===== src/rtl/pt_dec.sv =====
// PT2262-format serial code receiver: measures pulse and gap widths in alpha units,
// decodes 12 tri-state code bits, and publishes a word after FRAMES_REQ identical frames.
module pt_dec #(
   parameter int unsigned ALPHA_CYC  = 1,
   parameter int unsigned FRAMES_REQ = 2
) (
   input  logic        clk,
   input  logic        rst,
   input  logic        din,
   output logic [23:0] data,
   output logic        valid,
   output logic        err
);
   localparam int unsigned PW = 8;
   localparam int unsigned WW = 7;
   localparam int unsigned CW = 5;
   localparam int unsigned MW = 3;
   localparam int unsigned FW = 24;

   localparam logic [WW-1:0] W_SAT   = WW'(127);
   localparam logic [WW-1:0] W_SYNC  = WW'(64);
   localparam logic [WW-1:0] W_MIN   = WW'(2);
   localparam logic [WW-1:0] W_LONG  = WW'(8);
   localparam logic [WW-1:0] W_MAX   = WW'(15);
   localparam logic [CW-1:0] N_DATA  = CW'(24);
   localparam logic [CW-1:0] N_FRAME = CW'(25);
   localparam logic [CW-1:0] N_SAT   = CW'(31);
   localparam logic [MW-1:0] M_REQ   = MW'(FRAMES_REQ);
   localparam logic [PW-1:0] P_LAST  = PW'(ALPHA_CYC - 1);

   typedef enum logic [2:0] {IDLE, ARMED, HIGH, LOW, DONE} state_t;

   state_t        state, state_n;
   logic          s1, s2, s3;
   logic          rise, fall, lvl_chg;
   logic [PW-1:0] pcnt, pcnt_cur, pcnt_n;
   logic [WW-1:0] width, width_cur, width_n;
   logic          tick;
   logic [CW-1:0] pcount, pcount_n;
   logic          first_long, first_long_n;
   logic          last_long, last_long_n;
   logic [FW-1:0] shreg, shreg_n;
   logic [FW-1:0] prev, prev_n;
   logic [MW-1:0] match, match_n;
   logic [FW-1:0] data_n;
   logic          valid_n, err_n;
   logic          fail, is_long;
   logic [1:0]    code;

   // two-flop synchronizer plus one delay stage for edge detection
   always_ff @(posedge clk or negedge rst) begin
      if (!rst) begin
         s1 <= 1'b0;
         s2 <= 1'b0;
         s3 <= 1'b0;
      end else begin
         s1 <= din;
         s2 <= s1;
         s3 <= s2;
      end
   end

   assign rise    = s2 & ~s3;
   assign fall    = ~s2 & s3;
   assign lvl_chg = rise | fall;

   // prescaler and width counter restart on every edge; the edge cycle is the first cycle of the new level
   always_comb begin
      pcnt_cur  = lvl_chg ? '0 : pcnt;
      width_cur = lvl_chg ? '0 : width;
      tick      = (pcnt_cur == P_LAST);
      pcnt_n    = tick ? '0 : pcnt_cur + PW'(1);
      width_n   = (tick && width_cur != W_SAT) ? width_cur + WW'(1) : width_cur;
   end

   always_ff @(posedge clk or negedge rst) begin
      if (!rst) begin
         state      <= IDLE;
         pcnt       <= '0;
         width      <= '0;
         pcount     <= '0;
         first_long <= 1'b0;
         last_long  <= 1'b0;
         shreg      <= '0;
         prev       <= '0;
         match      <= '0;
         data       <= '0;
         valid      <= 1'b0;
         err        <= 1'b0;
      end else begin
         state      <= state_n;
         pcnt       <= pcnt_n;
         width      <= width_n;
         pcount     <= pcount_n;
         first_long <= first_long_n;
         last_long  <= last_long_n;
         shreg      <= shreg_n;
         prev       <= prev_n;
         match      <= match_n;
         data       <= data_n;
         valid      <= valid_n;
         err        <= err_n;
      end
   end

   always_comb begin
      state_n      = state;
      pcount_n     = pcount;
      first_long_n = first_long;
      last_long_n  = last_long;
      shreg_n      = shreg;
      prev_n       = prev;
      match_n      = match;
      data_n       = data;
      valid_n      = 1'b0;
      err_n        = 1'b0;
      fail         = 1'b0;
      is_long      = (width >= W_LONG);
      code         = {~first_long & is_long, first_long & is_long};

      case (state)
         IDLE: begin
            if (!s2 && !fall && width >= W_SYNC) state_n = ARMED;
         end
         ARMED: begin
            if (rise) state_n = HIGH;
         end
         HIGH: begin
            if (fall) begin
               if (width < W_MIN || width > W_MAX) begin
                  fail = 1'b1;
               end else begin
                  if (pcount < N_DATA) begin
                     if (!pcount[0]) first_long_n = is_long;
                     else if (first_long && !is_long) fail = 1'b1;
                     else shreg_n = {shreg[FW-3:0], code};
                  end else if (pcount == N_DATA) begin
                     last_long_n = is_long;
                  end
                  pcount_n = (pcount == N_SAT) ? pcount : pcount + CW'(1);
                  state_n  = LOW;
               end
            end
         end
         LOW: begin
            if (rise) begin
               if (width < W_MIN || width > W_MAX) fail = 1'b1;
               else state_n = HIGH;
            end else if (width == W_SYNC) begin
               if (pcount == N_FRAME && !last_long) begin
                  if (shreg == prev && match != '0) begin
                     match_n = (match == M_REQ) ? match : match + MW'(1);
                  end else begin
                     match_n = MW'(1);
                     prev_n  = shreg;
                  end
                  if (match_n == M_REQ) begin
                     data_n  = shreg;
                     valid_n = 1'b1;
                  end
                  state_n = DONE;
               end else begin
                  err_n   = 1'b1;
                  match_n = '0;
                  state_n = ARMED;
               end
               pcount_n = '0;
               shreg_n  = '0;
            end
         end
         DONE: begin
            state_n = ARMED;
         end
         default: state_n = IDLE;
      endcase

      // malformed pulse, gap or code pair: drop the frame and resynchronize
      if (fail) begin
         err_n    = 1'b1;
         pcount_n = '0;
         shreg_n  = '0;
         match_n  = '0;
         state_n  = IDLE;
      end
   end
endmodule


===== config.mk =====
export PLATFORM = asap7
export DESIGN_NAME = pt_dec
export DESIGN_NICKNAME = d
export VERILOG_FILES = /design/src/rtl/pt_dec.sv
export SDC_FILE = /design/constraint.sdc
export NUM_CORES = 1
export LEC_CHECK = 0
export ABC_CLOCK_PERIOD_IN_PS = 790
export BUFFER_PORTS_ARGS = -buffer_cell BUFx2_ASAP7_75t_R
export CORE_ASPECT_RATIO = 1.2
export CORE_UTILIZATION = 35
export CORNER = BC
export CTS_CLUSTER_SIZE = 25
export DETAILED_ROUTE_END_ITERATION = 12
export SYNTH_ARGS = -nofsm -noshare
export SYNTH_HDL_FRONTEND = slang
export SYNTH_SLANG_ARGS = --single-unit

===== constraint.sdc =====
# times in ps, capacitances in fF
create_clock -name clk -period 790 [get_ports clk]
set_clock_uncertainty 20 [all_clocks]
set_input_delay 118.5 -clock clk [delete_from_list [all_inputs] [get_ports clk]]
set_output_delay 118.5 -clock clk [all_outputs]
set_load 10 [all_outputs]

==> results of run 1 <==
## registers in the layout, indices dropped and copies added (netlist names), 3 cells and up
signal,count
pcnt,8
pcount,5
width,7
state,3
shreg,24
match,3
prev,24
data,24
## logic make-up after synthesis
group,after synthesis,share of synthesized area
other,1,0.0005454
XOR/XNOR,30,0.05999
flip-flops,105,0.4963
buffers and inverters,77,0.06326
AND/OR/NAND/NOR,169,0.2029
AO/OA/AOI/OAI,121,0.1771
## cell type report
cell class | instances | area, µm² | share of cell area
tie | 105 | 4.593 | 0.05108
sequential | 105 | 39.80 | 0.4427
clock buffer | 10 | 0.9914 | 0.01103
inverter | 50 | 2.231 | 0.02481
clock inverter | 6 | 1.327 | 0.01476
tap | 122 | 3.558 | 0.03957
timing repair buffer | 29 | 2.129 | 0.02367
multi-input combinational | 320 | 35.28 | 0.3924
## layer usage
metal / track usage / up-vias / wire, µm / share of wire
M7: 0 / - / 0 / 0
M6: 0 / 2 / 0 / 0
M5: 0.01484 / 2 / 24 / 0.016
M4: 0.01260 / 27 / 88 / 0.059
M3: 0.1431 / 211 / 831 / 0.56
M2: 0.1338 / 2987 / 539 / 0.36
M1: - / 1890 / - / -
## cells in the final DEF (no fill, tap or decap), types with 4 or more instances in the layout
cell type,Yosys,layout
AOI21x1,49,49
BUFx2,9,29
OA211x2,6,6
AO21x1,12,12
BUFx4,0,9
AND2x2,15,15
XOR2x2,26,26
OR4x1,34,34
OAI22x1,5,5
NAND2x1,12,12
AOI211x1,5,5
OR2x2,7,7
AND3x1,59,59
DFFASRHQNx1,105,105
NOR2x1,11,11
OA21x2,7,7
OAI21x1,30,30
AND4x1,8,8
XNOR2x2,4,4
OR3x1,11,11
INVx1,49,49
TIEHIx1,1,105
## path summary, 6_finish.rpt
| check | startpoint | to | slack [ps] | depth (start not counted) |
|---|---|---|---|---|
| worst min register to register | s1 | s2 | 11 | 1 |
| max in group asynchronous | rst | s1 | 566 | 2 |
| worst max-delay path | pcount[3] | data[7] | 386 | 6 |
| worst min-delay path | s1 | s2 | 11 | 1 |
| worst max register to register | pcount[3] | data[7] | 386 | 6 |
| min in group asynchronous | rst | data[13] | 61 | 1 |
## worst max-delay path, cell delays in order, from the launching register on
cell and delay (ps):
DFFASRHQNx1 65, NOR2x2 19, AND5x2 31, AND4x1 59, OA211x2 87, NAND2x2 65
OA21x2 30
## through the flow
| step | hold slack [ps] | utilization |
|---|---|---|
| 6_report | 11.28 | 0.3965 |
| 5_1_grt | 12.21 | 0.3965 |
| 4_1_cts | 11.63 | 0.3965 |
| 3_5_place_dp | 11.30 | 0.3862 |
| 3_3_place_gp | 10.96 | 0.3862 |
| 2_1_floorplan | 10.83 | - |
## power groups by stage
stage / combinational (µW) / clock [µW] / sequential (µW)
after global routing: 26.7 / 121 / 117
after detailed placement: 24.9 / 0 / 121
after floorplan: 19.8 / 0 / 120
final: 25.1 / 114 / 117
after global placement: 24.6 / 0 / 121
after CTS: 25.0 / 116 / 117
==> results.md, run 1 <==
* Comb power frac at 0.098
* Sw Ratio at 0.3805
* Die X at 15.82 µm
* Register area share after synthesis at 0.4963
* Io pins at 29
* Setup bufs post-CTS at 0
* Yosys warning count at 1
* F_max at 2474 MHz
* Cell count after synthesis at 503
* Detailed Place HPWL at 1.032 mm
* Crit. End Element: flop
* Avg Vias per Cell at 6.853
* Max-cap violations at 0
* Worst slew pin tran at 204.1 ps
* Layout cell share with drive strength beyond 1 at 0.1856
* Post-Layout Inst Area at 89.91 µm²
* Fin. Hold Viols at 0
* Die Y at 18.58 µm
* Finished Layout Cells at 747
* Die Area at 293.9 µm²
* Worst skew pair latency at 52 ps
* Clk pin slew, worst setup/hold paths at 24 ps
* Slew headroom at 0.3622
* Grt ovf at 0
* Post-synth top cells: 105 x DFFASRHQNx1, 59 x AND3x1, 49 x AOI21x1, 49 x INVx1, 34 x OR4x1
* Total track usage at 0.06307
* Core area at 226.8 µm²
* RSZ-0062 raised after global routing: false
* Cell internal pwr at 158.3 µW
* Vias in the first global route at 4,833
* Status: finished clean
* Most used DFF post-synth: DFFASRHQNx1
* CTS buffer count at 9
* Kind of critical path: reg2reg
* Overall power at 255.6 µW
* Final worst-path cycle share at 0.5116
* Mapped cell area at 80.21 µm²
* Synth area leaders: DFFASRHQNx1 50%, AOI21x1 7.1%, AND3x1 6.4%
* Most common cell in the netlist: DFFASRHQNx1
* Cell Rows at 61
* Pin count of the biggest net entering global routing at 69
* Synth area leader: DFFASRHQNx1
* WL/cell at 1.987 µm
* CP Data Required Time at 809 ps
* Peak supply drop at 0.9653 mV
* Pre-CTS WS at 394.8 ps
* Antenna cells at 0
* Critical Path AT at 423 ps
* First-pass GRT wire length at 2.415 mm
* Synthesized flop and latch total at 105
* Post-layout worst setup margin at 385.9 ps
* CP startpoint kind: flop
* Max clock buf depth at 2
* Worst Path Max Fanout at 28
* DRT Wirelength at 1.484 mm
* Flop pwr share at 0.457
* Ys async rst share at 1.000
* Layout area overhead at 12.11%
* Number of library cell types mapped by synthesis at 36
* Vias at 5,119
* Max-slew violations at 0
* P_sw at 97.26 µW
* Post_cts resized at 0
* Sink Count at 105
* H-tree depth at 3
* NumNets Final at 623
* Post-route minimum period at 404.1 ps
* LEAKAGE at 0.04086 µW
* Setup TNS at 0 ps
* Syn_area_per_cell at 0.1595 µm²
* Pre-antenna DRT Iters at 4
* Area post-placement at 87.60 µm²
* Root Buffer: BUFx4
* IO buf count at 28
* CTS Hold Buffers Added at 0
* Initial core utilization at 0.3537
* Starting DRT DRC Count at 100
* Setup violators final at 0
* DRC at 0
* Share of the synthesized area in the top cell type at 0.4963
* Placed cell count at 731
* TritonCTS clock tree: built
* Worst min-delay path class: reg2reg
* Layout fillers at 1,051
* Clk pwr share at 0.445
* PwrDens at 2843 mW/mm²
* ANT nets after route at 0
* Final Wtd Congestion at 0.5518
Note: power is estimated with default switching activity, not from simulation.
==> run 2: changes to the inputs <==
--- a/config.mk
+++ b/config.mk
@@ -5,7 +5,7 @@
 export SDC_FILE = /design/constraint.sdc
 export NUM_CORES = 1
 export LEC_CHECK = 0
-export ABC_CLOCK_PERIOD_IN_PS = 790
+export ABC_CLOCK_PERIOD_IN_PS = 350
 export BUFFER_PORTS_ARGS = -buffer_cell BUFx2_ASAP7_75t_R
 export CORE_ASPECT_RATIO = 1.2
 export CORE_UTILIZATION = 35
==> constraint.sdc (replaced) <==
# times in ps, capacitances in fF
create_clock -name clk -period 350 [get_ports clk]
set_clock_uncertainty 20 [all_clocks]
set_input_delay 52.5 -clock clk [delete_from_list [all_inputs] [get_ports clk]]
set_output_delay 52.5 -clock clk [all_outputs]
set_load 10 [all_outputs]
==> run 2 against run 1 <==
Power increased by 120%. Critical path depth unchanged. First-iteration DRC count decreased by 22%. Clock power increased by 120%. Critical path type unchanged. Largest cell class unchanged.
==> results.md, run 2 (synthesis gave the netlist of run 1 again) <==
* Status: finished clean
* Vias at 5,203 (+1.6%)
* F_max at 3184 MHz (+29%)
* Worst slew pin tran at 131.2 ps (-72.93 ps)
* CP startpoint kind: flop
* Worst skew pair latency at 51 ps (about the same)
* PwrDens at 6289 mW/mm² (+120%)
* H-tree depth at 3 (unchanged)
* Max-slew violations at 0 (unchanged)
* Cell Rows at 61 (unchanged)
* Slowest-stage cell, CP: DFFASRHQNx1
* CP Data Required Time at 373 ps (-436 ps)
* Layout area overhead at 12.54%
* Starting DRT DRC Count at 78 (-22%)
* Pre-CTS WS at 49.04 ps (-345.8 ps)
* Worst Path Max Fanout at 25 (-11%)
* Sink Count at 105 (unchanged)
* Post-route minimum period at 314.1 ps (-90.06 ps)
* IO buf count at 28 (unchanged)
* Setup bufs post-CTS at 0 (unchanged)
* TritonCTS clock tree: built
* Detailed Place HPWL at 1.046 mm (+1.3%)
* Critical Path AT at 337 ps (-86 ps)
* Setup violators final at 0 (unchanged)
* Clk pin slew, worst setup/hold paths at 24 ps (about the same)
* Post-Layout Inst Area at 90.26 µm² (+0.39%)
* Fin. Hold Viols at 0 (unchanged)
* Final Wtd Congestion at 0.5576 (+1.1%)
* Post-layout worst setup margin at 35.92 ps (-349.9 ps)
* Pin count of the biggest net entering global routing at 56 (-19%)
* Antenna cells at 0 (unchanged)
* Critical Path Start: state[0]
* LEAKAGE at 0.04207 µW (+3.0%)
* ANT nets after route at 0 (unchanged)
* R2R Path Start: state[0]
* Die Y at 18.58 µm (unchanged)
* Critical path cell sequence: INVx1, OR3x1, AO221x1, OA211x2, NOR2x2, OAI21x1
* Layout cell share with drive strength beyond 1 at 0.2009 (+0.01534)
* Top Registers: data: 24 flops, prev: 24 flops, shreg: 24 flops
* WP buf/inv at 1 (+1)
* Max clock buf depth at 2 (unchanged)
* Slew headroom at 0.5901 (+0.2279)
* Vias in the first global route at 4,745 (-1.8%)
* CP top delay family: compound AO/OA/AOI/OAI gates
* Post_cts resized at 0 (unchanged)
* Setup TNS at 0 ps (unchanged)
* Io pins at 29 (unchanged)
* Area post-placement at 88.35 µm² (+0.87%)
* Core area at 226.8 µm² (unchanged)
* Final worst-path cycle share at 0.8974 (+0.3858)
* Grt ovf at 0 (unchanged)
* Most frequent cells in the layout: 105 x DFFASRHQNx1, 105 x TIEHIx1, 59 x AND3x1
* Pre-antenna DRT Iters at 3 (-1)
* Die Area at 293.9 µm² (unchanged)
* Die X at 15.82 µm (unchanged)
* Peak supply drop at 2.330 mV (+140%)
* Crit path largest cell delay at 60 ps (-27 ps)
* First-pass GRT wire length at 2.442 mm (+1.1%)
* DRC at 0 (unchanged)
* DRT Wirelength at 1.482 mm (-0.13%)
* Layout fillers at 1,085 (+3.2%)
* CTS Hold Buffers Added at 3 (+3)
* Hold slack at 2.241 ps (-9.042 ps)
* WL/cell at 1.953 µm (-1.7%)
* Crit. End Element: flop
* Kind of critical path: reg2reg
* Avg Vias per Cell at 6.855 (about the same)
* Utilization after layout at 0.3980 (+0.001543)
* Initial core utilization at 0.3537 (unchanged)
* Max-cap violations at 0 (unchanged)
* CTS buffer count at 9 (unchanged)
* RSZ-0062 raised after global routing: false
* Worst min-delay path class: in2async
* NumNets Final at 635 (+1.9%)
* Total track usage at 0.06378 (+0.0007074)
* Root Buffer: BUFx4
[run 2: cell types whose count changed in the layout (fill, tap and decap cells not counted)]
cell / before / now
BUFx6f: 0 / 1
BUFx8: 0 / 1
CKINVDCx5p33: 1 / 0
BUFx2: 29 / 35
BUFx3: 1 / 8
CKINVDCx6p67: 2 / 0
[run 2: area by class of cell]
type                    instances  area, µm²  share of cell area
flip-flops and latches        105      39.80              0.4410
multi-input cells             320      35.28              0.3909
tie cells                     105      4.593             0.05088
well taps                     122      3.558             0.03941
repair buffers                 41      3.178             0.03521
inverters                      50      2.231             0.02471
clock buffers                  13      1.312             0.01454
clock inverters                 3     0.3062            0.003392
[run 2: path summary, 6_finish.rpt]
check                             to  slack [ps]  depth (start not counted)
max                        shreg[22]          36                          6
min                         data[18]           2                          2
max reg2reg                shreg[22]          36                          6
min reg2reg                       s2          11                          1
max in group asynchronous        err         224                          3
min in group clk                  s2          11                          1
[run 2: worst reg2reg max path: cells and delay by family (launching register included)]
kind | cells | stage delay [ps]
buf+inv | 1 | 25
simple gates | 2 | 92
compound gates | 3 | 110
flops | 1 | 60
[run 2: per-layer routing]
layer	wire (µm)	global-route usage
M7	0	0
M3	820	0.1390
M5	28	0.01664
M4	92	0.01354
M6	0	0
M2	540	0.1404
[run 2: power breakdown]
part / internal (µW) / switching, µW
clock: 92.7 / 153
combinational: 20.8 / 37.3
sequential: 255 / 8.90
[run 2: metrics by stage]
| step | total power, µW | instances |
|---|---|---|
| 6_report | 567.7 | 759 |
| 5_1_grt | 588.6 | 759 |
| 4_1_cts | 572.9 | 758 |
| 3_5_place_dp | 329.0 | 739 |
| 3_3_place_gp | 328.5 | 739 |
| 2_1_floorplan | 315.2 | 607 |
==> run 3: changes to the inputs <==
--- a/config.mk
+++ b/config.mk
@@ -5,11 +5,12 @@
 export SDC_FILE = /design/constraint.sdc
 export NUM_CORES = 1
 export LEC_CHECK = 0
-export ABC_CLOCK_PERIOD_IN_PS = 350
+export ABC_CLOCK_PERIOD_IN_PS = 390
 export BUFFER_PORTS_ARGS = -buffer_cell BUFx2_ASAP7_75t_R
 export CORE_ASPECT_RATIO = 1.2
 export CORE_UTILIZATION = 35
 export CORNER = BC
+export CTS_BUF_LIST = BUFx8_ASAP7_75t_R
 export CTS_CLUSTER_SIZE = 25
 export DETAILED_ROUTE_END_ITERATION = 12
 export SYNTH_ARGS = -nofsm -noshare
==> constraint.sdc (replaced) <==
# times in ps, capacitances in fF
create_clock -name clk -period 390 [get_ports clk]
set_clock_uncertainty 20 [all_clocks]
set_input_delay 58.5 -clock clk [delete_from_list [all_inputs] [get_ports clk]]
set_output_delay 58.5 -clock clk [all_outputs]
set_load 10 [all_outputs]
==> run 3 against run 2 <==
Hold slack got worse by 2.1 ps. Worst setup slack improved by 47 ps. Via count decreased by 1.2%.
==> results.md, run 3 (synthesis gave the netlist of run 1 again) <==
* DRC at 0 (unchanged)
* Max-slew violations at 0 (unchanged)
* CP top delay family: compound AO/OA/AOI/OAI gates
* H-tree depth at 3 (unchanged)
* Cell Rows at 61 (unchanged)
* Critical Path Start: state[0]
* Pre-antenna DRT Iters at 3 (unchanged)
* Top Registers: data: 24 flops, prev: 24 flops, shreg: 24 flops
* Layout area overhead at 13.22%
* Root Buffer: BUFx8
* Setup TNS at 0 ps (unchanged)
* TritonCTS clock tree: built
* Worst slew pin tran at 282.1 ps (+150.9 ps)
* Crit path largest cell delay at 59 ps (about the same)
* Setup violators final at 0 (unchanged)
* Die X at 15.82 µm (unchanged)
* Grt ovf at 0 (unchanged)
* Total track usage at 0.06207 (-0.001715)
* Critical Path AT at 322 ps (-15 ps)
* ANT nets after route at 0 (unchanged)
* IO buf count at 28 (unchanged)
* Worst Path Max Fanout at 25 (unchanged)
* Avg Vias per Cell at 6.820 (-0.52%)
* Finished Layout Cells at 754 (-0.66%)
* Worst min-delay path class: in2async
* Kind of critical path: reg2reg
* Sink Count at 105 (unchanged)
* F_max at 3259 MHz (+2.4%)
* Layout cell share with drive strength beyond 1 at 0.1915 (-0.009486)
* Status: finished clean
* Core area at 226.8 µm² (unchanged)
* Clk pin slew, worst setup/hold paths at 16 ps (-8 ps)
* Antenna cells at 0 (unchanged)
* Initial core utilization at 0.3537 (unchanged)
* Io pins at 29 (unchanged)
* CP startpoint kind: flop
* RSZ-0062 raised after global routing: false
* Max clock buf depth at 2 (unchanged)
* Setup bufs post-CTS at 0 (unchanged)
* Layout fillers at 1,091 (+0.55%)
* Slew headroom at 0.1186 (-0.4715)
* Vias at 5,142 (-1.2%)
* Peak supply drop at 1.913 mV (-18%)
* R2R Path Start: state[0]
* WL/cell at 1.922 µm (-1.6%)
* Most frequent cells in the layout: 105 x DFFASRHQNx1, 105 x TIEHIx1, 59 x AND3x1
* LEAKAGE at 0.04258 µW (+1.2%)
* Crit. End Element: flop
* DRT Wirelength at 1.449 mm (-2.2%)
* Worst skew pair latency at 43 ps (-7 ps)
* CTS buffer count at 9 (unchanged)
* First-pass GRT wire length at 2.366 mm (-3.1%)
* Placed cell count at 737 (-0.27%)
* Critical path cell sequence: INVx1, OR3x1, AO221x1, OA211x2, NOR2x2, OAI21x1
* Max-cap violations at 0 (unchanged)
* PwrDens at 6224 mW/mm² (-1.0%)
* Slowest-stage cell, CP: NOR2x2
* Die Y at 18.58 µm (unchanged)
* NumNets Final at 630 (-0.79%)
* Final worst-path cycle share at 0.7868 (-0.1105)
* Starting DRT DRC Count at 192 (+150%)
* Detailed Place HPWL at 1.019 mm (-2.6%)
* Die Area at 293.9 µm² (unchanged)
* CP Data Required Time at 405 ps (+32 ps)
* Post-route minimum period at 306.9 ps (-7.214 ps)
* Final Wtd Congestion at 0.5742 (+3.0%)
* Fin. Hold Viols at 0 (unchanged)
* Pin count of the biggest net entering global routing at 106 (+89%)
* Vias in the first global route at 4,800 (+1.2%)
* WP buf/inv at 1 (unchanged)
==> run 3: changes by cell type in the layout (fill, tap and decap cells not counted), sizes merged <==
cell,previous run,this run
BUF,54,47
CKINVDC,0,1
INV,53,54
==> run 3: per-layer routing <==
| layer | vias up | global-route usage | wire length (µm) |
|---|---|---|---|
| M6 | 0 | 0 | 0 |
| M4 | 33 | 0.01287 | 74 |
| M3 | 199 | 0.1362 | 793 |
| M2 | 3006 | 0.1326 | 544 |
| M5 | 0 | 0.01969 | 36 |
| M1 | 1904 | - | - |
| M7 | - | 0 | 0 |
==> run 3: area by class of cell <==
class	instances	area, µm²	share of cell area
inverter	50	2.231	0.02457
timing repair buffer	36	2.843	0.03131
sequential	105	39.80	0.4383
multi-input combinational	320	35.28	0.3886
clock buffer	11	1.925	0.02119
tie	105	4.593	0.05058
tap	122	3.558	0.03918
clock inverter	5	0.5686	0.006262
==> run 3: power by group <==
part           total [µW]  switching, µW  internal, µW
Clock                 275            141           134
Combinational        51.5           33.7          17.8
Sequential            238           7.89           230
==> run 3: metrics by stage <==
stage	utilization	setup WS (ps)	instance area [µm²]	hold slack, ps	total power, µW
2_1_floorplan	-	125.8	84.75	10.83	282.9
3_3_place_gp	0.3891	97.87	88.24	12.49	294.4
3_5_place_dp	0.3891	93.97	88.24	12.99	295.1
4_1_cts	0.4004	90.97	90.80	3.779	569.9
5_1_grt	0.4004	77.38	90.80	2.724	583.5
6_report	0.4004	83.14	90.80	0.1144	565.2
==> run 3: what timing repair did <==
action / 4_1_cts / 5_1_grt
gates resized for setup: 0 / 0
hold endpoints to repair: 1 / 0
hold buffers: 1 / 0
==> run 3: final timing paths <==
path | endpoint | slack [ps] | depth (start not counted)
setup / recovery | shreg[11] | 83 | 6
hold reg to reg | s2 | 13 | 1
setup reg to reg | shreg[11] | 83 | 6
min in group clk | s1 | 5 | 2
hold / removal | data[16] | 0.1 | 2
max in group asynchronous | state[1] | 255 | 2
